[config.mk]
export PLATFORM = ihp-sg13g2
export DESIGN_NAME = seq_bin_divider_flat
export DESIGN_NICKNAME = d
export VERILOG_FILES = /design/src/rtl/seq_bin_divider_pkg.sv /design/src/rtl/seq_bin_divider_if.sv /design/src/rtl/seq_bin_divider_div_step.sv /design/src/rtl/seq_bin_divider.sv /design/src/flat_wrapper.sv
export SDC_FILE = /design/constraint.sdc
export NUM_CORES = 1
export LEC_CHECK = 0
export ABC_AREA = 1
export BUFFER_PORTS_ARGS = -buffer_cell sg13g2_buf_4
export CAP_MARGIN = 20
export CORE_AREA = 22 22 107 118
export CTS_BUF_LIST = sg13g2_buf_4
export CTS_CLUSTER_DIAMETER = 30
export DETAILED_ROUTE_END_ITERATION = 8
export DIE_AREA = 0 0 129 140
export PLACE_DENSITY_LB_ADDON = 0.3
export SLEW_MARGIN = 10
export SYNTH_ARGS = -nofsm -noshare
export SYNTH_HDL_FRONTEND = slang
export SYNTH_HIERARCHICAL = 1
export SYNTH_SLANG_ARGS = --single-unit
[constraint.sdc]
create_clock -name clk -period 2 [get_ports clk]
set_clock_uncertainty 0.05 [all_clocks]
set_input_delay 0.2 -clock clk [delete_from_list [all_inputs] [get_ports clk]]
set_output_delay 0.2 -clock clk [all_outputs]
set_load 0.005 [all_outputs]
[src/rtl/seq_bin_divider_pkg.sv]
// Shared constants and state encoding for the sequential binary divider.
package seq_bin_divider_pkg;

    // Default divisor/quotient/remainder width; the dividend is twice as wide.
    localparam int unsigned DEFAULT_BIT_W = 7;

    // Controller states: waiting for a request, or iterating one quotient bit per clock.
    typedef enum logic [0:0] {
        IDLE   = 1'b0,
        DIVIDE = 1'b1
    } state_e;

endpackage : seq_bin_divider_pkg

[src/rtl/seq_bin_divider_if.sv]
// Request/result bundle between a divider client (master) and the divider (slave).
interface seq_bin_divider_if
    import seq_bin_divider_pkg::*;
#(
    parameter int unsigned BIT_W = DEFAULT_BIT_W
);

    logic                   start;
    logic [2*BIT_W-1:0]     I_D;
    logic [BIT_W-1:0]       I_B;
    logic                   ready;
    logic                   overflow;
    logic [BIT_W-1:0]       quotient;
    logic [BIT_W-1:0]       remainder;

    modport master (
        output start, I_D, I_B,
        input  ready, overflow, quotient, remainder
    );

    modport slave (
        input  start, I_D, I_B,
        output ready, overflow, quotient, remainder
    );

endinterface : seq_bin_divider_if

[src/rtl/seq_bin_divider_div_step.sv]
// One restoring-division iteration: shift {A,Q} left, trial-subtract B, set the new quotient bit.
module div_step
    import seq_bin_divider_pkg::*;
#(
    parameter int unsigned BIT_W = DEFAULT_BIT_W
) (
    input  logic [BIT_W:0]   a,
    input  logic [BIT_W-1:0] q,
    input  logic [BIT_W-1:0] b,
    output logic [BIT_W:0]   a_next_c,
    output logic [BIT_W-1:0] q_next_c
);

    logic [2*BIT_W:0] aq_shift;
    logic [BIT_W:0]   a_shift;
    logic             ge;

    // A is one bit wider than B so the bit shifted out of Q's neighbour still takes part in the compare.
    always_comb begin
        aq_shift = {a, q} << 1;
        a_shift  = aq_shift[2*BIT_W:BIT_W];
        ge       = (a_shift >= {1'b0, b});
        a_next_c = ge ? (a_shift - {1'b0, b}) : a_shift;
        q_next_c = aq_shift[BIT_W-1:0] | BIT_W'(ge);
    end

endmodule : div_step

[src/rtl/seq_bin_divider.sv]
// Sequential restoring divider: 2*BIT_W-bit dividend by BIT_W-bit divisor, one quotient bit per clock.
module seq_bin_divider
    import seq_bin_divider_pkg::*;
#(
    parameter int unsigned BIT_W = DEFAULT_BIT_W
) (
    input  logic             clk,
    input  logic             reset,
    seq_bin_divider_if.slave bus
);

    localparam int unsigned CNT_W = $clog2(BIT_W + 1);

    state_e             state_q, state_d;
    logic [BIT_W:0]     a_q, a_d;
    logic [BIT_W-1:0]   q_q, q_d;
    logic [BIT_W-1:0]   b_q, b_d;
    logic [CNT_W-1:0]   cnt_q, cnt_d;
    logic               ready_q, ready_d;
    logic               overflow_q, overflow_d;
    logic [BIT_W-1:0]   quotient_q, quotient_d;
    logic [BIT_W-1:0]   remainder_q, remainder_d;

    logic [BIT_W:0]     a_next_c;
    logic [BIT_W-1:0]   q_next_c;

    div_step #(
        .BIT_W    (BIT_W)
    ) u_div_step (
        .a        (a_q),
        .q        (q_q),
        .b        (b_q),
        .a_next_c (a_next_c),
        .q_next_c (q_next_c)
    );

    // Next-state and result logic; operands are latched at capture so input changes mid-run are harmless.
    always_comb begin
        state_d     = state_q;
        a_d         = a_q;
        q_d         = q_q;
        b_d         = b_q;
        cnt_d       = cnt_q;
        ready_d     = ready_q;
        overflow_d  = overflow_q;
        quotient_d  = quotient_q;
        remainder_d = remainder_q;

        case (state_q)
            IDLE: begin
                if (bus.start) begin
                    if (bus.I_D[2*BIT_W-1:BIT_W] >= bus.I_B) begin
                        // Quotient cannot fit in BIT_W bits (or divisor is zero): reject without iterating.
                        overflow_d  = 1'b1;
                        quotient_d  = '0;
                        remainder_d = '0;
                        ready_d     = 1'b1;
                    end else begin
                        overflow_d  = 1'b0;
                        a_d         = {1'b0, bus.I_D[2*BIT_W-1:BIT_W]};
                        q_d         = bus.I_D[BIT_W-1:0];
                        b_d         = bus.I_B;
                        cnt_d       = CNT_W'(BIT_W);
                        ready_d     = 1'b0;
                        state_d     = DIVIDE;
                    end
                end
            end
            DIVIDE: begin
                a_d   = a_next_c;
                q_d   = q_next_c;
                cnt_d = cnt_q - CNT_W'(1);
                if (cnt_q == CNT_W'(1)) begin
                    state_d     = IDLE;
                    ready_d     = 1'b1;
                    quotient_d  = q_next_c;
                    remainder_d = a_next_c[BIT_W-1:0];
                end
            end
            default: begin
                state_d = IDLE;
                ready_d = 1'b1;
            end
        endcase
    end

    // State and datapath registers with synchronous reset; reset discards any in-flight division.
    always_ff @(posedge clk) begin
        if (reset) begin
            state_q     <= IDLE;
            a_q         <= '0;
            q_q         <= '0;
            b_q         <= '0;
            cnt_q       <= '0;
            ready_q     <= 1'b1;
            overflow_q  <= 1'b0;
            quotient_q  <= '0;
            remainder_q <= '0;
        end else begin
            state_q     <= state_d;
            a_q         <= a_d;
            q_q         <= q_d;
            b_q         <= b_d;
            cnt_q       <= cnt_d;
            ready_q     <= ready_d;
            overflow_q  <= overflow_d;
            quotient_q  <= quotient_d;
            remainder_q <= remainder_d;
        end
    end

    assign bus.ready     = ready_q;
    assign bus.overflow  = overflow_q;
    assign bus.quotient  = quotient_q;
    assign bus.remainder = remainder_q;

endmodule : seq_bin_divider

[src/flat_wrapper.sv]
// flat-port wrapper written by rule: the top's interface ports become plain ports
module seq_bin_divider_flat import seq_bin_divider_pkg::*;
#(
    parameter int unsigned BIT_W = DEFAULT_BIT_W
)
  (clk, reset, bus_start, bus_I_D, bus_I_B, bus_ready, bus_overflow, bus_quotient, bus_remainder);
  seq_bin_divider_if #(.BIT_W(BIT_W)) bus_i ();
  input  logic clk;
  input  logic reset;
  input wire logic [$bits(bus_i.start)-1:0] bus_start;
  input wire logic [$bits(bus_i.I_D)-1:0] bus_I_D;
  input wire logic [$bits(bus_i.I_B)-1:0] bus_I_B;
  output wire logic [$bits(bus_i.ready)-1:0] bus_ready;
  output wire logic [$bits(bus_i.overflow)-1:0] bus_overflow;
  output wire logic [$bits(bus_i.quotient)-1:0] bus_quotient;
  output wire logic [$bits(bus_i.remainder)-1:0] bus_remainder;
  assign bus_i.start = bus_start;
  assign bus_i.I_D = bus_I_D;
  assign bus_i.I_B = bus_I_B;
  assign bus_ready = bus_i.ready;
  assign bus_overflow = bus_i.overflow;
  assign bus_quotient = bus_i.quotient;
  assign bus_remainder = bus_i.remainder;
  seq_bin_divider #(.BIT_W(BIT_W)) u_core (.clk(clk), .reset(reset), .bus(bus_i));
endmodule
# Word level (Yosys, flattened, before mapping)
# Index checks and enable logic that the tools add are counted.
# W data, S select, Z words.
# totals
register_bits	41
latch_bits	0
ramBits	0
mem_bits_ro	0
in_bits	24
output_inout_bits	16
elab_cells	50
memories	0
# classes
addsub	2
multipliers	0
div	0
n_lt_le_gt_ge	2
eq_ne	5
shifts	0
n_mux	24
bitwise	3
reduce_logical	5
# ops
op	count
$mux W7	9
$pmux W7 S2	4
$ge A8 B7 Y1	1
$ge A7 B7 Y1	1
$or A7 B1 Y7	1
$sub A7 B7 Y7	1
$mux W1	6
$mux W3	2
$ne A2 B2 Y1 const B	3
$pmux W3 S2	1
$reduce_and A2 Y1	3
$reduce_and A3 Y1	2
$pmux W1 S2	2
$eq A3 B1 Y1 const B	1
$sub A3 B1 Y3 const B	1
$ne A2 B1 Y1 const B	1
$not A1 Y1	2

# Depth between registers and ports, before layout
# Gate-level depths: netlist (run 1).
# logic_depth
depth_word	4
ltp_mapped	20
ltp_nobuf	20

# Hierarchy
# Netlist (run 1), hierarchy kept.
# by_module_without_submodules
mod	instances	cells_per_inst	area_each_um2	seq_area_each_um2
seq_bin_divider	1	259	3900.8	2057.5
div_step	1	61	596.9	0.0

# Least setup slack after synthesis (run 1)
# No wires, ideal clock.
# synth_timing
path_type	reg-to-reg
start	register u_core.b_q[0]
end	register u_core.a_q[5]
setup_ps	127
arrival_ps	1407
t_required_ps	1823
slack_ps	416
stages_incl_launch_ff	20
n_path_buf	1
synth_period_minus_slack_ps	1584
path_cell_list	dfrbpq_1 > inv_2 > nor2_2 > o21ai_1 > nand2_1 > nand2_2 > nand2_2 > nand2_2 > nand2_2 > nand2_2 > nand2_2 > nand3_1 > nand2_1 > nand3_1 > buf_4 > a21oi_1 > nand2_1 > o21ai_1 > nand2_1 > a21oi_1
# synth_between
elab_chain_len	3
word_cells_on_any_way	4
cone_classes	add/sub: 1; order compare: 1; mux: 2
# synth_rtl
element	line	rtl
from (decl)	seq_bin_divider.sv:17	logic [BIT_W-1:0] b_q, b_d;
from (signal assigned)	seq_bin_divider.sv:93	b_q <= '0;
from (signal assigned)	seq_bin_divider.sv:103	b_q <= b_d;
$ge A8 B7 Y1	seq_bin_divider_div_step.sv:22	ge = (a_shift >= {1'b0, b});
net u_core.u_div_step.ge	seq_bin_divider_div_step.sv:16	logic ge;
$mux W7	seq_bin_divider_div_step.sv:23	a_next_c = ge ? (a_shift - {1'b0, b}) : a_shift;
net u_core.a_next_c[5]	seq_bin_divider.sv:24	logic [BIT_W:0] a_next_c;
$pmux W7 S2	seq_bin_divider.sv:49	case (state_q)
to (signal assigned)	seq_bin_divider.sv:91	a_q <= '0;
to (signal assigned)	seq_bin_divider.sv:101	a_q <= a_d;
to (decl)	seq_bin_divider.sv:15	logic [BIT_W:0] a_q, a_d;
# The timed path passes the listed nets, and every way through them passes these cells.
# A chain may end at the register's enable or synchronous reset.

# Final worst setup path (run 1)
# layout_timing
start	register u_core.b_q[0]
end	register u_core.a_q[3]
# layout_between
elab_chain_len	3
word_cells_on_any_way	4
cone_classes	add/sub: 1; order compare: 1; mux: 2
# layout_rtl
element	line
$sub A7 B7 Y7 or $ge A8 B7 Y1 (tied branches)	seq_bin_divider_div_step.sv:23, seq_bin_divider_div_step.sv:22
$mux W7 (*)	seq_bin_divider_div_step.sv:23
net u_core.a_next_c[3]	seq_bin_divider.sv:24
$pmux W7 S2 (*)	seq_bin_divider.sv:49
# Mark *: on every way through the listed nets, which the timed path passes. The rest lies on a longest branch.

==> flow_metrics.env, run 1 <==
export IMPL_antenna_cells=0
export IMPL_period_share_pct=91.5
export IMPL_grt_pass1_wl_um=12400
export IMPL_status="completed"
export IMPL_clk_latency_ns=0.23
export IMPL_maxCapViolCount=0
export IMPL_nNetsFinal=428
export IMPL_grt_ovfl_total=0
export IMPL_drv_slew=0
export IMPL_grt_max_degree=9
export IMPL_die_area_sq_mm=0.0181
export IMPL_worst_setup_path_type="reg2reg"
export IMPL_nWellTaps=0
export IMPL_routed_wirelength_um=7850
export IMPL_die_width_um=129
export IMPL_drv_fanout=0
export IMPL_postCtsSetupRepairBufs=0
export IMPL_pwr_density_cell_mw_per_mm2=370
export IMPL_timing_rr_end="u_core/a_q[3]"
export IMPL_clkSinkCount=41
export IMPL_cts_root_buf="buf_4"
export IMPL_grt_usage_pct=6.22
export IMPL_worstPathCellList="inv_2 -> nor2_2 -> o21ai_1 -> nand2_1 -> nand2_2 -> nand2_2 -> nand2_2 -> nand2_2 -> nand2_2 -> nand2_2 -> nand3_1 -> nand2_1 -> nand3_1 -> buf_2 -> a21oi_1 -> nand2_1 -> o21ai_1 -> nand2_1 -> a21oi_1"
export IMPL_antenna_found_initial=0
export IMPL_drt_drc_violations_left=0
export IMPL_finalSetupViolCount=0
export IMPL_slowest_stage="dfrbpq_1"
export IMPL_drt_pass1_iter_count=4
export IMPL_dr_wl_metal4_um=112
export IMPL_wire_per_inst_um=19.2
export IMPL_max_slew_margin_pct=91.9
export IMPL_hp_class="in2reg"
export IMPL_rsz0062_at_grt="false"
export IMPL_fillCellCount=440
export IMPL_start_util_pct=55.3
export IMPL_cp_start_kind="flip-flop"
export IMPL_core_area_sq_mm=0.00798
export IMPL_min_period_ns=1.83
export IMPL_hpwl_um=6500
export IMPL_vias_per_cell=5.02
export IMPL_die_h_um=140
export IMPL_crit_fanout=7
export IMPL_critPathMaxStageDelay_ns=0.22
export IMPL_tns_ns=0
export IMPL_routed_wl_metal3_um=3460
export IMPL_routabilityCongestion=0.494
export IMPL_synthesis_instances=315
export IMPL_vias=2052
export IMPL_startpoint="u_core/b_q[0]"
export IMPL_htreeDepth=3
export IMPL_cts_hold_buf=0
export IMPL_ys_warn_count=5
export IMPL_critical_path_endpoint="u_core/a_q[3]"
export IMPL_syn_area_sq_mm=0.00441
export IMPL_cts_resized_gates=0
export IMPL_layout_common_cells="nand2_1 (62), buf_4 (48), dfrbpq_1 (41), tiehi (41), inv_1 (31)"
export IMPL_crit_top_cell="nand2_2"
export IMPL_vdd_drop_max_uv=3040
export IMPL_area_delta_synth_final_pct=22.0
export IMPL_syn_area_per_cell_sq_um=14.0
export IMPL_hold_viol_final=0
export IMPL_fmax_mhz=547
export IMPL_clk_pin_slew_worst_paths_ns=0.05
export IMPL_crit_cells=19
export IMPL_fin_hold_ws_ns=0.0905
export IMPL_cts_tree="built"
export IMPL_cp_arrival_ns=1.88
export IMPL_final_common_cell="nand2_1"
export IMPL_cts_buffers_inserted=9
export IMPL_cp_top_family="simple AND/OR/NAND/NOR gates"
export IMPL_antenna_left=0
export IMPL_metal2_length_um=4270
export IMPL_required_ns=2.05
export IMPL_reg2reg_slack_ns=0.17
export IMPL_crit_buf_inv=2
export IMPL_worst_pin_slew_ns=0.204
export IMPL_reg2regPathDepth=19
export IMPL_cts_buffer_depth=2
export IMPL_dr_first_iter_drc_count=110
export IMPL_first_global_vias=2111
export IMPL_drive_gt1_share_pct=23.0
export IMPL_rows=25
export IMPL_p_leak_nw=185
export IMPL_ioPinCount=40
export IMPL_portBuffers=39
export IMPL_r2r_start="u_core/b_q[0]"
export IMPL_crit_path_end_kind="flip-flop"
[registers in the layout (all words and copies together), names as in the netlist]
| register | cells |
|---|---|
| u_core/state_q | 1 |
| u_core/bus.overflow | 1 |
| u_core/bus.quotient | 7 |
| u_core/b_q | 7 |
| u_core/bus.remainder | 7 |
| u_core/cnt_q | 3 |
| u_core/bus.ready | 1 |
| u_core/q_q | 7 |
| u_core/a_q | 7 |
[where the power goes]
part	internal (mW)	switching, mW
Sequential	1.19	0.0389
Combinational	0.160	0.244
Clock	0.176	0.187
Total	1.52	0.470
[worst min-delay path by stage]
stage	endpoint	cells after the start	from
global route	u_core/cnt_q[2]	2	reset
floorplan	u_core/b_q[1]	2	u_core/b_q[1]
detailed placement	u_core/bus.remainder[1]	2	u_core/bus.remainder[1]
global placement	u_core/b_q[1]	2	u_core/b_q[1]
finish	u_core/cnt_q[2]	2	reset
CTS	u_core/cnt_q[2]	2	reset
[cell type report]
cell class	count	area (sq um)	share of cell area (%)
multi-input cells	222	2020	37.5
flip-flops and latches	41	2010	37.3
repair buffers	60	720	13.4
tie cells	41	298	5.52
inverters	29	171	3.17
clock buffers	9	131	2.43
clock inverters	7	38.1	0.707
[per-stage QoR]
stage	utilization (%)	instance area (sq um)	cells	power [mW]	setup WS, ns
2_1_floorplan	-	4700	355	1.54	0.432
3_3_place_gp	65.3	5220	393	1.62	0.233
3_5_place_dp	65.3	5220	393	1.63	0.178
4_1_cts	67.5	5390	409	2.00	0.152
5_1_grt	67.5	5390	409	2.08	0.0213
6_report	67.5	5390	409	1.99	0.171
[metal layers]
metal	up-vias	GRT usage, %	share of wire, %
Metal5	-	0	0
Metal1	1167	-	-
Metal4	0	0	1.4
Metal2	862	15.3	54
Metal3	23	10.1	44
(Power assumes the default switching activity.)
==> inputs of run 2 (changes only) <==
--- a/config.mk
+++ b/config.mk
@@ -6,13 +6,12 @@
 export NUM_CORES = 1
 export LEC_CHECK = 0
 export ABC_AREA = 1
-export BUFFER_PORTS_ARGS = -buffer_cell sg13g2_buf_4
-export CAP_MARGIN = 20
-export CORE_AREA = 22 22 107 118
-export CTS_BUF_LIST = sg13g2_buf_4
+export BUFFER_PORTS_ARGS = -buffer_cell sg13g2_buf_2
+export CAP_MARGIN = 10
+export CORE_AREA = 22 22 107 119
 export CTS_CLUSTER_DIAMETER = 30
 export DETAILED_ROUTE_END_ITERATION = 8
-export DIE_AREA = 0 0 129 140
+export DIE_AREA = 0 0 129 141
 export PLACE_DENSITY_LB_ADDON = 0.3
 export SLEW_MARGIN = 10
 export SYNTH_ARGS = -nofsm -noshare
==> run 2 against run 1 <==
  * Flip-flop and latch count is the same
  * Core utilization fell by 2.7 points
  * Setup slack better by 0.052 ns
==> flow_metrics.env, run 2 (synthesized netlist as in run 1, its figures left out) <==
export IMPL_clk_latency_ns=0.23
export IMPL_fillCellCount=441
export IMPL_vias=2080
export IMPL_dr_first_iter_drc_count=128
export IMPL_grt_ovfl_total=0
export IMPL_crit_path_end_kind="flip-flop"
export IMPL_fmax_mhz=563
export IMPL_postCtsSetupRepairBufs=0
export IMPL_required_ns=2.06
export IMPL_pwr_density_cell_mw_per_mm2=383
export IMPL_wire_per_inst_um=19.0
export IMPL_die_width_um=129
export IMPL_die_h_um=141
export IMPL_maxCapViolCount=0
export IMPL_vdd_drop_max_uv=4660
export IMPL_worst_pin_slew_ns=0.202
export IMPL_routabilityCongestion=0.492
export IMPL_grt_usage_pct=6.14
export IMPL_drt_pass1_iter_count=4
export IMPL_hpwl_um=6210
export IMPL_routed_wl_metal3_um=3450
export IMPL_p_leak_nw=196
export IMPL_drt_drc_violations_left=0
export IMPL_drive_gt1_share_pct=23.3
export IMPL_cp_start_kind="flip-flop"
export IMPL_cts_hold_buf=0
export IMPL_nNetsFinal=427
export IMPL_tns_ns=0
export IMPL_finalSetupViolCount=0
export IMPL_cts_buffer_depth=2
export IMPL_hold_viol_final=0
export IMPL_nWellTaps=0
export IMPL_final_util_pct=64.8
export IMPL_rows=25
export IMPL_portBuffers=39
export IMPL_status="completed"
export IMPL_clk_pin_slew_worst_paths_ns=0.05
export IMPL_ioPinCount=40
export IMPL_drv_slew=0
export IMPL_routed_wirelength_um=7760
export IMPL_final_common_cell="nand2_1"
export IMPL_cts_root_buf="buf_4"
export IMPL_area_delta_synth_final_pct=17.2
export IMPL_antenna_left=0
export IMPL_hp_class="in2reg"
export IMPL_clkSinkCount=41
export IMPL_grt_max_degree=9
export IMPL_start_util_pct=55.3
export IMPL_metal2_length_um=4180
export IMPL_period_share_pct=88.9
export IMPL_drv_fanout=0
export IMPL_worst_setup_path_type="reg2reg"
export IMPL_htreeDepth=3
export IMPL_cts_tree="built"
export IMPL_power_mw=1.98
export IMPL_rsz0062_at_grt="false"
export IMPL_dr_wl_metal4_um=133
export IMPL_grt_pass1_wl_um=12300
export IMPL_max_slew_margin_pct=91.9
export IMPL_cp_arrival_ns=1.83
export IMPL_antenna_cells=0
export IMPL_min_period_ns=1.78
export IMPL_antenna_found_initial=0
export IMPL_cts_buffers_inserted=9
export IMPL_first_global_vias=2169
export IMPL_core_area_sq_mm=0.00798
export IMPL_layout_common_cells="nand2_1 (62), dfrbpq_1 (41), tiehi (41)"
export IMPL_die_area_sq_mm=0.0182
export IMPL_crit_fanout=7
export IMPL_vias_per_cell=5.10
## run 2: cell count changes in the layout (fill, tap and decap cells not counted)
| cell | change |
|---|---|
| a21oi_1 | -1 |
| a21oi_2 | +1 |
| buf_1 | -1 |
| buf_2 | +39 |
| buf_4 | -39 |
## run 2: repair_timing
| action | CTS | global route |
|---|---|---|
| setup endpoints to repair | 0 | 2 |
| endpoints found under the hold margin | 0 | 0 |
| resized for setup | 0 | 2 |
## run 2: worst max-delay path, stage by stage (launching register included)
cell and delay [ns]:
dfrbpq_1 0.23, inv_2 0.04, nor2_2 0.06, o21ai_1 0.10
nand2_1 0.06, nand2_2 0.07, nand2_2 0.04, nand2_2 0.06
nand2_2 0.04, nand2_2 0.06, nand2_2 0.04, nand3_1 0.09
nand2_1 0.05, nand3_1 0.08, buf_2 0.14, a21oi_1 0.14
nand2_1 0.09, o21ai_1 0.05, nand2_1 0.07, a21oi_1 0.07
## run 2: per-stage QoR
step	cell area [sq um]	std cells	hold slack [ns]	setup slack (ns)
6_report	5170	408	0.0652	0.223
5_1_grt	5170	408	0.0499	0.0380
4_1_cts	5170	408	0.0555	0.179
3_5_place_dp	5000	392	0.229	0.203
3_3_place_gp	5000	392	0.225	0.256
2_1_floorplan	4700	355	0.216	0.432
## run 2: path summary, 6_finish.rpt
path / slack [ns] / start / to / cells past startpoint
max: 0.22 / u_core/b_q[0] / u_core/a_q[3] / 19
min: 0.07 / reset / u_core/a_q[1] / 2
max reg2reg: 0.22 / u_core/b_q[0] / u_core/a_q[3] / 19
min reg2reg: 0.24 / u_core/bus.quotient[1] / u_core/bus.quotient[1] / 2
## run 2: final cells by class
class | count | area [sq um] | area share, %
multi-input cells | 222 | 2030 | 39.2
inverters | 29 | 171 | 3.30
tie cells | 41 | 298 | 5.75
clock inverters | 7 | 38.1 | 0.737
clock buffers | 9 | 131 | 2.53
flip-flops and latches | 41 | 2010 | 38.8
repair buffers | 59 | 501 | 9.68
## run 2: layer usage
metal   track usage [%]  vias up  part of all wire [%]
Metal5                0        -                     0
Metal4                0        0                   1.7
Metal3             9.83       22                    44
Metal2             15.4      892                    54
Metal1                -     1166                     -
## run 2: where the power goes
part | total, mW | internal, mW | switching, mW
Sequential | 1.22 | 1.19 | 0.0360
Combinational | 0.393 | 0.147 | 0.246
Clock | 0.369 | 0.176 | 0.193
==> inputs of run 3 (changes only) <==
--- a/config.mk
+++ b/config.mk
@@ -8,13 +8,12 @@
 export ABC_AREA = 1
 export BUFFER_PORTS_ARGS = -buffer_cell sg13g2_buf_2
 export CAP_MARGIN = 10
-export CORE_AREA = 22 22 107 119
+export CORE_AREA = 22 22 103 114
 export CTS_CLUSTER_DIAMETER = 30
 export DETAILED_ROUTE_END_ITERATION = 8
-export DIE_AREA = 0 0 129 141
+export DIE_AREA = 0 0 125 136
 export PLACE_DENSITY_LB_ADDON = 0.3
 export SLEW_MARGIN = 10
 export SYNTH_ARGS = -nofsm -noshare
 export SYNTH_HDL_FRONTEND = slang
-export SYNTH_HIERARCHICAL = 1
 export SYNTH_SLANG_ARGS = --single-unit
==> run 3 against run 2 <==
  * Critical path depth is 2 lower
  * Cell area is 9.0% lower
  * Synthesized cell count is 20% lower
  * Via count is 6.3% lower
==> flow_metrics.env, run 3 <==
export IMPL_ys_warn_count=1
export IMPL_area_delta_synth_final_pct=21.6
export IMPL_p_clk_share_pct=18.8
export IMPL_synth_top_area_share_pct=51.9
export IMPL_cts_tree="built"
export IMPL_clk_pin_slew_worst_paths_ns=0.05
export IMPL_routabilityCongestion=0.517
export IMPL_yosys_area_top_type="dfrbpq_1"
export IMPL_ys_seq_area_share_pct=51.9
export IMPL_holdPathStages=2
export IMPL_hp_class="in2reg"
export IMPL_tns_ns=0
export IMPL_required_ns=2.05
export IMPL_drv_slew=0
export IMPL_maxCapViolCount=0
export IMPL_antenna_cells=0
export IMPL_worstPathCellList="inv_2 -> nor2_2 -> o21ai_1 -> nand2_1 -> nand2_2 -> nand2_2 -> nand2_2 -> nand2_2 -> nand2_2 -> nand2_2 -> nand2_2 -> nand2_2 -> nand2_2 -> buf_1 -> o21ai_1 -> nand3b_1 -> a21oi_1"
export IMPL_core_area_sq_mm=0.00732
export IMPL_place_area_sq_mm=0.00454
export IMPL_reg2reg_slack_ns=0.38
export IMPL_grt_usage_pct=6.56
export IMPL_drt_drc_violations_left=0
export IMPL_fin_ws_ns=0.379
export IMPL_hold_viol_final=0
export IMPL_start_util_pct=52.9
export IMPL_die_h_um=136
export IMPL_crit_path_end_kind="flip-flop"
export IMPL_cts_hold_buf=0
export IMPL_vias_per_cell=5.53
export IMPL_pwr_share_comb_pct=17.5
export IMPL_nNetsFinal=371
export IMPL_grt_max_degree=9
export IMPL_swShare_pct=22.9
export IMPL_die_area_sq_mm=0.0170
export IMPL_final_design_area_no_fill_sq_mm=0.00470
export IMPL_cts_resized_gates=0
export IMPL_max_slew_margin_pct=91.1
export IMPL_reg2regPathDepth=17
export IMPL_postCtsSetupRepairBufs=0
export IMPL_ys_ff_latch=41
export IMPL_cp_top_family="simple AND/OR/NAND/NOR gates"
export IMPL_intPower_mw=1.53
export IMPL_final_common_cell="a21oi_1"
export IMPL_rows=24
export IMPL_layout_common_cells="a21oi_1 (46), o21ai_1 (41), dfrbpq_1 (41), tiehi (41), buf_2 (39)"
export IMPL_synth_xor_area_share_pct=3.38
export IMPL_rsz0062_at_grt="false"
export IMPL_portBuffers=39
export IMPL_fmax_mhz=617
export IMPL_syn_area_sq_mm=0.00387
export IMPL_cp_arrival_ns=1.68
export IMPL_dr_first_iter_drc_count=111
export IMPL_p_seq_share_pct=63.6
export IMPL_register_area_sq_mm=0.00201
export IMPL_ioPinCount=40
export IMPL_drt_pass1_iter_count=4
export IMPL_pwr_density_cell_mw_per_mm2=421
export IMPL_critPathMaxStageDelay_ns=0.22
export IMPL_status="completed"
export IMPL_crit_fanout=8
export IMPL_clkSinkCount=41
export IMPL_synth_area_leaders="dfrbpq_1 (52%), a21oi_1 (11%), o21ai_1 (9.6%), nand2_1 (4.5%), a22oi_1 (3.9%)"
export IMPL_slowest_stage="dfrbpq_1"
export IMPL_grt_busiest_layer="Metal2"
export IMPL_grt_pass1_wl_um=12000
export IMPL_wire_per_inst_um=21.7
export IMPL_routed_wirelength_um=7650
export IMPL_metal3_usage_pct=9.50
export IMPL_min_period_ns=1.62
export IMPL_worst_pin_slew_ns=0.223
export IMPL_period_share_pct=81.1
export IMPL_fin_hold_ws_ns=0.0682
export IMPL_synthesis_instances=251
export IMPL_drv_fanout=0
export IMPL_crit_top_cell="nand2_2"
export IMPL_grt_metal4_usage_pct=0
export IMPL_crit_buf_inv=2
export IMPL_worst_setup_path_type="reg2reg"
export IMPL_finalSetupViolCount=0
export IMPL_synth_compound_area_share_pct=24.3
export IMPL_synth_cell_types=20
export IMPL_syn_area_per_cell_sq_um=15.4
export IMPL_cts_root_buf="buf_4"
export IMPL_synthMuxAreaShare_pct=0
export IMPL_yosys_area_share_simple_pct=13.9
export IMPL_p_switching_mw=0.454
export IMPL_hpwl_um=6060
export IMPL_antenna_left=0
export IMPL_multi_input_area_sq_mm=0.00161
export IMPL_power_mw=1.98
export IMPL_cts_buffers_inserted=9
export IMPL_htreeDepth=3
export IMPL_die_width_um=125
export IMPL_synth_flop_cell="dfrbpq_1"
export IMPL_clk_latency_ns=0.23
export IMPL_synth_most_common_cell="a21oi_1"
export IMPL_cts_buffer_depth=2
export IMPL_fillCellCount=405
export IMPL_p_leak_nw=181
export IMPL_dpl_worst_slack_ns=0.334
export IMPL_cp_start_kind="flip-flop"
export IMPL_drive_gt1_share_pct=18.2
export IMPL_crit_cells=17
export IMPL_vdd_drop_max_uv=4380
export IMPL_first_global_vias=1955
export IMPL_antenna_found_initial=0
export IMPL_synth_comb_area_leader="compound AO/OA/AOI/OAI gates"
export IMPL_grtUsagemetal2_pct=18.0
export IMPL_vias=1948
export IMPL_grt_ovfl_total=0
export IMPL_nWellTaps=0
export IMPL_synth_common_cells="a21oi_1 (46), dfrbpq_1 (41), o21ai_1 (41), nand2_1 (24), inv_1 (22)"
[run 3: path summary, 6_finish.rpt]
check,startpoint,to
worst max-delay path,u_core.b_q[0],u_core.bus.remainder[3]
worst min-delay path,reset,u_core.q_q[6]
worst max register to register,u_core.b_q[0],u_core.bus.remainder[3]
worst min register to register,u_core.bus.quotient[1],u_core.bus.quotient[1]
[run 3: layout make-up]
cell class	count	share of cell area (%)
Clock buffer	9	2.78
Clock inverter	7	0.810
Inverter	25	3.01
Multi-Input combinational cell	173	34.2
Sequential cell	41	42.7
Tie cell	41	6.32
Timing Repair Buffer	56	10.1
[run 3: power groups by stage]
stage | Sequential [mW] | Combinational [mW] | Clock (mW)
floorplan | 1.26 | 0.258 | 0
global placement | 1.27 | 0.338 | 0
detailed placement | 1.28 | 0.344 | 0
CTS | 1.26 | 0.346 | 0.381
global route | 1.27 | 0.389 | 0.413
finish | 1.26 | 0.347 | 0.374
[run 3: layer usage]
metal,up-vias,wire length (um)
Metal4,0,152
Metal5,-,0
Metal3,40,3290
Metal2,861,4210
Metal1,1047,-
[run 3: cells by family after synthesis]
group                  Yosys count
AO/OA/AOI/OAI                  101
AND/OR/NAND/NOR                 63
flip-flops                      41
buffers and inverters           36
XOR/XNOR                         9
other                            1
[run 3: worst register-to-register path, stage by stage (launching register included)]
cell	delay [ns]
dfrbpq_1	0.22
inv_2	0.06
nor2_2	0.07
o21ai_1	0.10
nand2_1	0.06
nand2_2	0.06
nand2_2	0.05
nand2_2	0.06
nand2_2	0.04
nand2_2	0.06
nand2_2	0.04
nand2_2	0.05
nand2_2	0.04
nand2_2	0.09
buf_1	0.16
o21ai_1	0.07
nand3b_1	0.13
a21oi_1	0.09
[run 3: stage by stage]
step                cells  util [%]
detailed placement    336      62.0
global route          352      64.3
CTS                   352      64.3
floorplan             291         -
global placement      336      62.0
finish                352      64.3
